`config.mk`:
```
export PLATFORM = ihp-sg13g2
export DESIGN_NAME = keypad_scan
export DESIGN_NICKNAME = d
export VERILOG_FILES = /design/src/rtl/keypad_scan.sv
export SDC_FILE = /design/constraint.sdc
export NUM_CORES = 1
export LEC_CHECK = 0
export ABC_AREA = 0
export BUFFER_PORTS_ARGS = -buffer_cell sg13g2_buf_2
export CAP_MARGIN = 30
export CORE_MARGIN = 30
export CORE_UTILIZATION = 59
export DETAILED_ROUTE_END_ITERATION = 8
export GPL_TIMING_DRIVEN = 1
export PLACE_DENSITY = 0.85
export SYNTH_ARGS = -nofsm -noshare
export SYNTH_HDL_FRONTEND = slang
export SYNTH_SLANG_ARGS = --single-unit
```
`constraint.sdc`:
```
create_clock -name clock -period 1.4 [get_ports clock]
set_clock_uncertainty 0.1 [all_clocks]
set_input_delay 0.28 -clock clock [delete_from_list [all_inputs] [get_ports clock]]
set_output_delay 0.28 -clock clock [all_outputs]
set_load 0.02 [all_outputs]
```
`src/rtl/keypad_scan.sv`:
```
// Keypad matrix scanner: walks one active-low row at a time, samples the active-low columns, debounces whole frames.
// Latency: press/release pulse lands 2 cycles after the deciding frame's last tick; no backpressure, pulses are fire-and-forget.
module keypad_scan #(
  parameter int ROWS     = 4,
  parameter int COLS     = 4,
  parameter int CODE_W   = 4,
  parameter int SCAN_DIV = 5000,
  parameter int DEBOUNCE = 3
) (
  input  logic              clock,
  input  logic              reset,
  input  logic [COLS-1:0]   col_in,
  output logic [ROWS-1:0]   row_out,
  output logic [CODE_W-1:0] key_code,
  output logic              key_valid,
  output logic              key_down,
  output logic              key_release
);

  localparam int CNT_W = (SCAN_DIV > 1) ? $clog2(SCAN_DIV) : 1;
  localparam int ROW_W = (ROWS > 1) ? $clog2(ROWS) : 1;
  localparam int COL_W = (COLS > 1) ? $clog2(COLS) : 1;
  localparam int STB_W = $clog2(DEBOUNCE + 1);
  localparam logic [CNT_W-1:0] CNT_LAST = CNT_W'(SCAN_DIV - 1);
  localparam logic [ROW_W-1:0] ROW_LAST = ROW_W'(ROWS - 1);

  typedef enum logic [1:0] {IDLE, CAND, PRESSED, REL} state_t;

  logic [CNT_W-1:0]  cnt;
  logic [ROW_W-1:0]  row_idx;
  logic              tick;
  logic              row_hit;
  logic [COL_W-1:0]  hit_col;
  logic [CODE_W-1:0] row_code;
  logic              scr_vld;
  logic [CODE_W-1:0] scr_code;
  logic              merged_hit;
  logic [CODE_W-1:0] merged_code;
  logic              res_hit;
  logic [CODE_W-1:0] res_code;
  logic              eval;
  state_t            state;
  logic [CODE_W-1:0] cand;
  logic [STB_W-1:0]  stable;
  logic              stable_last;

  assign tick = (cnt == CNT_LAST);

  // Scanning downward leaves the lowest closed column as the winner.
  always_comb begin
    row_hit = 1'b0;
    hit_col = '0;
    for (int c = COLS - 1; c >= 0; c--) begin
      if (!col_in[c]) begin
        row_hit = 1'b1;
        hit_col = COL_W'(c);
      end
    end
  end

  assign row_code    = CODE_W'(row_idx) * CODE_W'(COLS) + CODE_W'(hit_col);
  assign merged_hit  = scr_vld | row_hit;
  assign merged_code = scr_vld ? scr_code : row_code;
  assign stable_last = (int'(stable) + 1) >= DEBOUNCE;

  always_ff @(posedge clock) begin
    if (reset) begin
      cnt      <= '0;
      row_idx  <= '0;
      row_out  <= ~ROWS'(1);
      scr_vld  <= 1'b0;
      scr_code <= '0;
      res_hit  <= 1'b0;
      res_code <= '0;
      eval     <= 1'b0;
    end else begin
      eval <= 1'b0;
      if (tick) begin
        cnt <= '0;
        if (row_idx == ROW_LAST) begin
          row_idx  <= '0;
          row_out  <= ~ROWS'(1);
          res_hit  <= merged_hit;
          res_code <= merged_code;
          eval     <= 1'b1;
          scr_vld  <= 1'b0;
          scr_code <= '0;
        end else begin
          row_idx  <= row_idx + 1'b1;
          row_out  <= ~(ROWS'(1) << (row_idx + 1'b1));
          scr_vld  <= merged_hit;
          scr_code <= merged_code;
        end
      end else begin
        cnt <= cnt + 1'b1;
      end
    end
  end

  always_ff @(posedge clock) begin
    if (reset) begin
      state       <= IDLE;
      cand        <= '0;
      stable      <= '0;
      key_code    <= '0;
      key_valid   <= 1'b0;
      key_down    <= 1'b0;
      key_release <= 1'b0;
    end else begin
      key_valid   <= 1'b0;
      key_release <= 1'b0;
      if (eval) begin
        case (state)
          IDLE: begin
            if (res_hit) begin
              if (DEBOUNCE <= 1) begin
                state     <= PRESSED;
                key_code  <= res_code;
                key_down  <= 1'b1;
                key_valid <= 1'b1;
              end else begin
                state  <= CAND;
                cand   <= res_code;
                stable <= STB_W'(1);
              end
            end
          end
          CAND: begin
            if (!res_hit) begin
              state <= IDLE;
            end else if (res_code != cand) begin
              cand   <= res_code;
              stable <= STB_W'(1);
            end else if (stable_last) begin
              state     <= PRESSED;
              key_code  <= cand;
              key_down  <= 1'b1;
              key_valid <= 1'b1;
            end else begin
              stable <= stable + 1'b1;
            end
          end
          PRESSED: begin
            // No rollover: any change, including a different key, starts release qualification.
            if (!res_hit && DEBOUNCE <= 1) begin
              state       <= IDLE;
              key_down    <= 1'b0;
              key_release <= 1'b1;
            end else if (!res_hit || res_code != key_code) begin
              state  <= REL;
              stable <= STB_W'(1);
            end
          end
          REL: begin
            if (!res_hit) begin
              if (stable_last) begin
                state       <= IDLE;
                key_down    <= 1'b0;
                key_release <= 1'b1;
              end else begin
                stable <= stable + 1'b1;
              end
            end else if (res_code == key_code) begin
              state <= PRESSED;
            end else begin
              stable <= '0;
            end
          end
          default: state <= IDLE;
        endcase
      end
    end
  end

endmodule

```
==> metrics.yaml, run 1 <==
clocking:
  cts_buffers: 9
  root_buffer: "buf_4"
  ctsHoldBuffers: 0
  cts_sinks: 45
  clk_latency_ns: 0.23
  clk_pin_slew_ns: 0.05
  cts_tree: "done"
  cts_buffer_depth: 2
  post-cts-setup-buffer-count: 0
  cts_max_level: 3
  ctsResizeCount: 0
route:
  wl_metal4_um: 301
  via_count: 1790
  drtPass1Iterations: 4
  vias_per_cell: 5.65
  drt_iter0_markers: 115
  drc: 0
  detail-route-antenna-nets: 0
  wl_per_cell_um: 19.6
  wl_metal2_um: 3260
  metal3_length_um: 2650
  totalWireLength_um: 6210
critical_path:
  cpLargestDelayFamily: "simple AND/OR/NAND/NOR gates"
  worstSetupPathType: "reg -> reg"
  worstPathMaxFanout: 5
  r2r_slack_ns: 0.13
  path_buf_inv: 0
  slowest_delay_ns: 0.30
  crit_arrival_ns: 1.28
  crit_required_ns: 1.41
  end_kind: "flop"
  crit_slowest_cell: "or4_1"
  cp-start-kind: "flop"
  path_cells: "xnor2_1, nand4_1, or4_1, mux2_1, and2_1"
global_routing:
  antenna_found_initial: 0
  grtUsagemetal2: 0.116
  track_usage: 0.0440
  grt_max_degree: 9
  grt_pass1_vias: 1746
  grt_use_metal3: 0.0648
  grt_pass1_wl_um: 10100
  grt.busiest_layer: "Metal2"
  metal4_usage: 0.00135
  overflow: 0
floorplan:
  tap_cells: 0
  core_um2: 6550
  die_x_um: 143
  io_pins: 17
  initial_utilization: 0.624
  die_area_um2: 20500
  fp.dieH_um: 143
  rows: 21
power_and_ir_drop:
  irDropWorstVdd_uv: 3240
  p_leak_nw: 133
  p_per_area_nw_per_um2: 489
sta:
  drv_fanout: 0
  fin_crit_sh: 0.907
  maxSlewHeadroom: 0.902
  slew_violations: 0
  tns_ns: 0
  finalHoldViolCount: 0
  fmax_mhz: 787
  worstMarginPinSlew_ns: 0.247
  rsz0062_at_grt: "no"
  period_minus_slack_ns: 1.27
  setup_violations: 0
final_layout:
  drive_above_1_share: 0.0820
  fillers: 308
  antenna_cells: 0
  fin_cells: 317
  nets: 322
  area_delta_synth_final_pct: 15.3
place:
  dp_cells: 305
  dp_hpwl_um: 4790
  gp_congestion: 0.501
  io_buffers: 16
yosys:
  synth_top_area_frac: 0.539
  netlist_instances: 242
  avgSynthCellArea_um2: 16.9
  syn-cell-area_um2: 4090
  ys_seq_elements: 45
  yosysSeqAreaShare: 0.539
  yosysMostFrequentCell: "dfrbpq_1"
  synth_cell_types: 25
  synth_warnings: 1
  synth_top_flop_cell: "dfrbpq_1"
  yosysTopAreaCell: "dfrbpq_1"
  synthTopCellsByCount: "dfrbpq_1, o21ai_1, nor2_1"
  netlist_top_cells_area: "dfrbpq_1, o21ai_1, xnor2_1, nand3_1, nor2_1"
outcome:
  status: "completed"
hold_path:
  hold_class: "in -> reg"
run:
  maxCapViolations: 0
placed cells by master (no fill, tap or decap):
master,synthesis,layout
mux2_1,5,5
a221oi_1,3,3
nor2_1,24,24
xor2_1,8,8
dfrbpq_1,45,45
a21o_1,1,1
nor2b_1,3,3
buf_1,10,15
nand2b_1,4,4
or4_1,1,1
buf_2,2,17
a21oi_1,13,13
nor4_1,2,2
nand3_1,20,20
xnor2_1,15,15
and2_1,6,6
inv_1,10,13
nand4_1,6,6
and3_1,4,4
nor3_1,8,8
nand2_1,21,21
buf_4,1,9
o21ai_1,26,26
a22oi_1,3,3
tiehi,1,45
routing by layer:
| metal | part of all wire | vias to the layer above |
|---|---|---|
| Metal5 | 0 | - |
| Metal3 | 0.43 | 57 |
| Metal4 | 0.048 | 0 |
| Metal2 | 0.52 | 766 |
| Metal1 | - | 967 |
stage by stage:
| step | hold slack, ns | power [mW] | setup slack (ns) | util | area [um2] |
|---|---|---|---|---|---|
| floorplan | 0.167 | 1.80 | 0.123 | - | 4410 |
| global placement | 0.179 | 1.81 | 0.163 | 0.697 | 4570 |
| detailed placement | 0.179 | 1.81 | 0.153 | 0.697 | 4570 |
| CTS | 0.117 | 2.32 | 0.131 | 0.719 | 4710 |
| global route | 0.120 | 2.37 | 0.0133 | 0.719 | 4710 |
| finish | 0.129 | 2.30 | 0.130 | 0.719 | 4710 |
registers in the layout, indices dropped and copies added, names as in the netlist:
register and cells:
cnt 13, state 2, res_hit 1, stable 2
scr_vld 1, eval 1, row_out 4, scr_code 4
key_down 1, cand 4, key_release 1, key_code 4
row_idx 2, key_valid 1, res_code 4
worst paths after layout:
check | start | cells past startpoint | to
setup / recovery | res_code[3]$_SDFFE_PP0P_ | 5 | key_code[2]$_SDFFE_PP0P_
hold / removal | reset | 2 | key_down$_SDFFE_PP0P_
setup reg to reg | res_code[3]$_SDFFE_PP0P_ | 5 | key_code[2]$_SDFFE_PP0P_
hold reg to reg | res_hit$_SDFFE_PP0P_ | 1 | key_release$_SDFF_PP0_
logic make-up after synthesis:
group | share of synthesized area
muxes | 0.0222
AOI/OAI and AO/OA | 0.108
DFF | 0.539
and+or+nand+nor | 0.208
xor gates and xnor gates | 0.0816
buffers and inverters | 0.0390
other | 0.00177
power by group:
group	internal, mW	total (mW)	switching (mW)
Clock	0.242	0.509	0.267
Sequential	1.73	1.74	0.00593
Combinational	0.0159	0.0558	0.0398
worst register-to-register path: cells and delay by family, from the launching register on:
family | cells | stage delay [ns]
flops | 1 | 0.23
xor+xnor | 1 | 0.11
simple gates | 3 | 0.54
mux | 1 | 0.16
layout make-up:
type,instances,area (um2),share of cell area
Sequential cell,45,2200,0.468
Inverter,10,54.4,0.0115
Clock inverter,3,16.3,0.00346
Timing Repair Buffer,32,263,0.0558
Multi-Input combinational cell,173,1720,0.365
Tie cell,45,327,0.0693
Clock buffer,9,131,0.0277
Power figures use the tool's default switching activity.
==> inputs of run 2 (changes only) <==
--- a/config.mk
+++ b/config.mk
@@ -5,7 +5,7 @@
 export SDC_FILE = /design/constraint.sdc
 export NUM_CORES = 1
 export LEC_CHECK = 0
-export ABC_AREA = 0
+export ABC_AREA = 1
 export BUFFER_PORTS_ARGS = -buffer_cell sg13g2_buf_2
 export CAP_MARGIN = 30
 export CORE_MARGIN = 30
==> run 2 against run 1 <==
Effect of this change:
- die area decreased by 1.4%
- combinational power up 3%
- setup slack got worse by 0.068 ns
- largest power group unchanged
- synthesized area is 2.4% lower
- critical endpoint is now cnt[11]$_SDFF_PP0_
==> metrics.yaml, run 2 <==
outcome:
  status: "completed"
power_and_ir_drop:
  pwr-share-comb: 0.025  # about the same
  irDropWorstVdd_uv: 2470  # -24%
  clkPwrFrac: 0.224  # +0.003
  netSwitchingFraction: 0.138  # +0.00282
  p_per_area_nw_per_um2: 486  # -0.63%
  power.total_mw: 2.31  # +0.14%
  intPower_mw: 1.99  # -0.19%
  seqPwrFrac: 0.751  # -0.004
  p_leak_nw: 128  # -3.9%
  power.switching_uw: 319  # +2.2%
critical_path:
  reg2reg_depth: 8  # +3
  cp_common_cell: "nor3_2"
  worstReg2RegStart: "cnt[1]$_SDFF_PP0_"
  end_kind: "flop"
  worstSetupPathType: "reg -> reg"
  path_cells: "nand3_1, nor3_2, nand4_1, nor3_2, buf_1, and2_1, nor2_2, nor2_1"
  worstPathMaxFanout: 5  # unchanged
  cp-start-kind: "flop"
  reg2reg_to: "cnt[11]$_SDFF_PP0_"
  crit_slowest_cell: "dfrbpq_2"
  r2r_slack_ns: 0.06  # -0.07 ns
  crit_arrival_ns: 1.35  # +0.07 ns
  crit_required_ns: 1.41  # about the same
  slowest_delay_ns: 0.20  # -0.10 ns
clocking:
  cts_buffer_depth: 2  # unchanged
  clk_latency_ns: 0.22  # about the same
  ctsHoldBuffers: 0  # unchanged
  cts_buffers: 9  # unchanged
  cts_tree: "done"
  clk_pin_slew_ns: 0.04  # about the same
  root_buffer: "buf_4"
  cts_max_level: 3  # unchanged
  cts_sinks: 45  # unchanged
sta:
  slew_violations: 0  # unchanged
  worstMarginPinSlew_ns: 0.196  # -0.0509 ns
  setup_violations: 0  # unchanged
  finalHoldViolCount: 0  # unchanged
  maxSlewHeadroom: 0.922  # +0.0203
  rsz0062_at_grt: "yes"
  period_minus_slack_ns: 1.34  # +0.0685 ns
  fin_crit_sh: 0.956  # +0.0489
  drv_fanout: 0  # unchanged
  fmax_mhz: 747  # -5.1%
hold_path:
  hold_end: "row_idx[0]$_SDFFE_PP0P_"
  hold_class: "in -> reg"
  holdCritStartpoint: "reset"
  hold_path_depth: 2  # unchanged
final_layout:
  mostFrequentLayoutCells: "tiehi, dfrbpq_1, inv_1"
  drive_above_1_share: 0.116  # +0.0343
  largest_register_ffs: 13  # unchanged
  area_delta_synth_final_pct: 19.1
  nets: 349  # +8.4%
  final_common_cell: "tiehi"
  top_register: "cnt"
  final_util: 0.733  # +0.0141
  antenna_cells: 0  # unchanged
floorplan:
  rows: 21  # unchanged
  core_um2: 6480  # -1.2%
  initial_utilization: 0.616  # -0.00806
  die_area_um2: 20200  # -1.4%
  io_pins: 17  # unchanged
  die_x_um: 142  # -0.71%
  fp.dieH_um: 142  # -0.71%
  tap_cells: 0  # unchanged
yosys:
  syn-cell-area_um2: 3990  # -2.4%
  yosysTopAreaCell: "dfrbpq_1"
  yosysSeqAreaShare: 0.553  # +0.0135
  synth_warnings: 1  # unchanged
  yosysMostFrequentCell: "dfrbpq_1"
  ys_seq_elements: 45  # unchanged
  netlist_instances: 257  # +6.2%
  synth_top_area_frac: 0.553  # +0.0135
  synthTopCellsByCount: "dfrbpq_1, inv_1, nand2_1"
  synth_top_flop_cell: "dfrbpq_1"
  avgSynthCellArea_um2: 15.5  # -8.1%
  synth_cell_types: 26  # +4.0%
  netlist_top_cells_area: "dfrbpq_1, o21ai_1, nand2_1, inv_1, a21oi_1"
run:
  maxCapViolations: 0  # unchanged
route:
  totalWireLength_um: 6470  # +4.2%
  detail-route-antenna-nets: 0  # unchanged
  drtPass1Iterations: 4  # unchanged
  drc: 0  # unchanged
  wl_per_cell_um: 18.8  # -4.0%
  via_count: 1866  # +4.2%
  drt_iter0_markers: 97  # -16%
  vias_per_cell: 5.42  # -3.9%
place:
  io_buffers: 16  # unchanged
  dp_hpwl_um: 5060  # +5.8%
  gp_congestion: 0.487  # -2.8%
global_routing:
  antenna_found_initial: 0  # unchanged
  grt_pass1_wl_um: 10200  # +1.5%
  overflow: 0  # unchanged
  track_usage: 0.0444  # +0.000366
  grt_max_degree: 9  # unchanged
  grt_pass1_vias: 1799  # +3.0%
==> run 2: cell count changes after synthesis, moves of 7 or more <==
| cell | delta |
|---|---|
| a21oi_1 | +9 |
| xnor2_1 | -10 |
| nand2_1 | +9 |
| inv_1 | +27 |
| buf_1 | -7 |
==> run 2: area by class of cell <==
| type | count | area (um2) |
|---|---|---|
| tie | 45 | 327 |
| fill | 310 | 1730 |
| timing repair buffer | 35 | 299 |
| clock buffer | 9 | 131 |
| inverter | 38 | 209 |
| multi-input combinational | 169 | 1560 |
| clock inverter | 3 | 16.3 |
| sequential | 45 | 2210 |
==> run 2: cells by family (layout without fill, tap and decap cells) <==
group                  after synthesis  after routing  share of synthesized area
AO/OA/AOI/OAI                       53             53                      0.122
XOR/XNOR                             8              8                     0.0291
buffers and inverters               42             85                     0.0600
flip-flops                          45             45                      0.553
other                                1             45                    0.00182
AND/OR/NAND/NOR                    108            108                      0.235
==> run 2: layer usage <==
layer,part of all wire,track usage,wire length [um],vias up
Metal5,0,0,0,-
Metal1,-,-,-,1017
Metal3,0.41,0.0666,2670,48
Metal4,0.036,0,232,0
Metal2,0.55,0.117,3560,801
==> run 2: worst max-delay path: cells and delay by family (launching register included) <==
kind          cells  cell delay (ns)
flops             1             0.20
simple gates      7             0.82
buf+inv           1             0.11
==> run 2: power by group through the flow <==
stage	clock [mW]	sequential, mW	combinational, mW
2_1_floorplan	0	1.75	0.0357
4_1_cts	0.538	1.73	0.0538
3_3_place_gp	0	1.75	0.0517
6_report	0.518	1.73	0.0577
5_1_grt	0.584	1.73	0.0649
3_5_place_dp	0	1.75	0.0537
==> run 2: what timing repair did <==
item	CTS	global route
setup endpoints to repair	0	23
resized for setup	0	6
setup buffers	0	9
==> run 2: worst max path at each step <==
stage / cells past startpoint / slack, ns / endpoint / from
after global routing: 8 / -0.04 / cnt[11]$_SDFF_PP0_ / cnt[2]$_SDFF_PP0_
after CTS: 7 / 0.002 / cnt[12]$_SDFF_PP0_ / cnt[0]$_SDFF_PP0_
after floorplan: 7 / 0.13 / cnt[12]$_SDFF_PP0_ / cnt[0]$_SDFF_PP0_
after detailed placement: 7 / 0.01 / cnt[12]$_SDFF_PP0_ / cnt[0]$_SDFF_PP0_
final: 8 / 0.06 / cnt[11]$_SDFF_PP0_ / cnt[1]$_SDFF_PP0_
after global placement: 10 / 0.08 / cnt[9]$_SDFF_PP0_ / cnt[8]$_SDFF_PP0_
==> run 2: metrics by stage <==
step / std cells / hold WS (ns) / area (um2) / setup WS [ns] / setup TNS (ns)
floorplan: 301 / 0.160 / 4310 / 0.131 / 0
global placement: 323 / 0.169 / 4510 / 0.0848 / 0
detailed placement: 323 / 0.175 / 4510 / 0.0135 / 0
CTS: 335 / 0.143 / 4660 / 0.00206 / 0
global route: 344 / 0.146 / 4750 / -0.0396 / -0.102
finish: 344 / 0.151 / 4750 / 0.0612 / 0
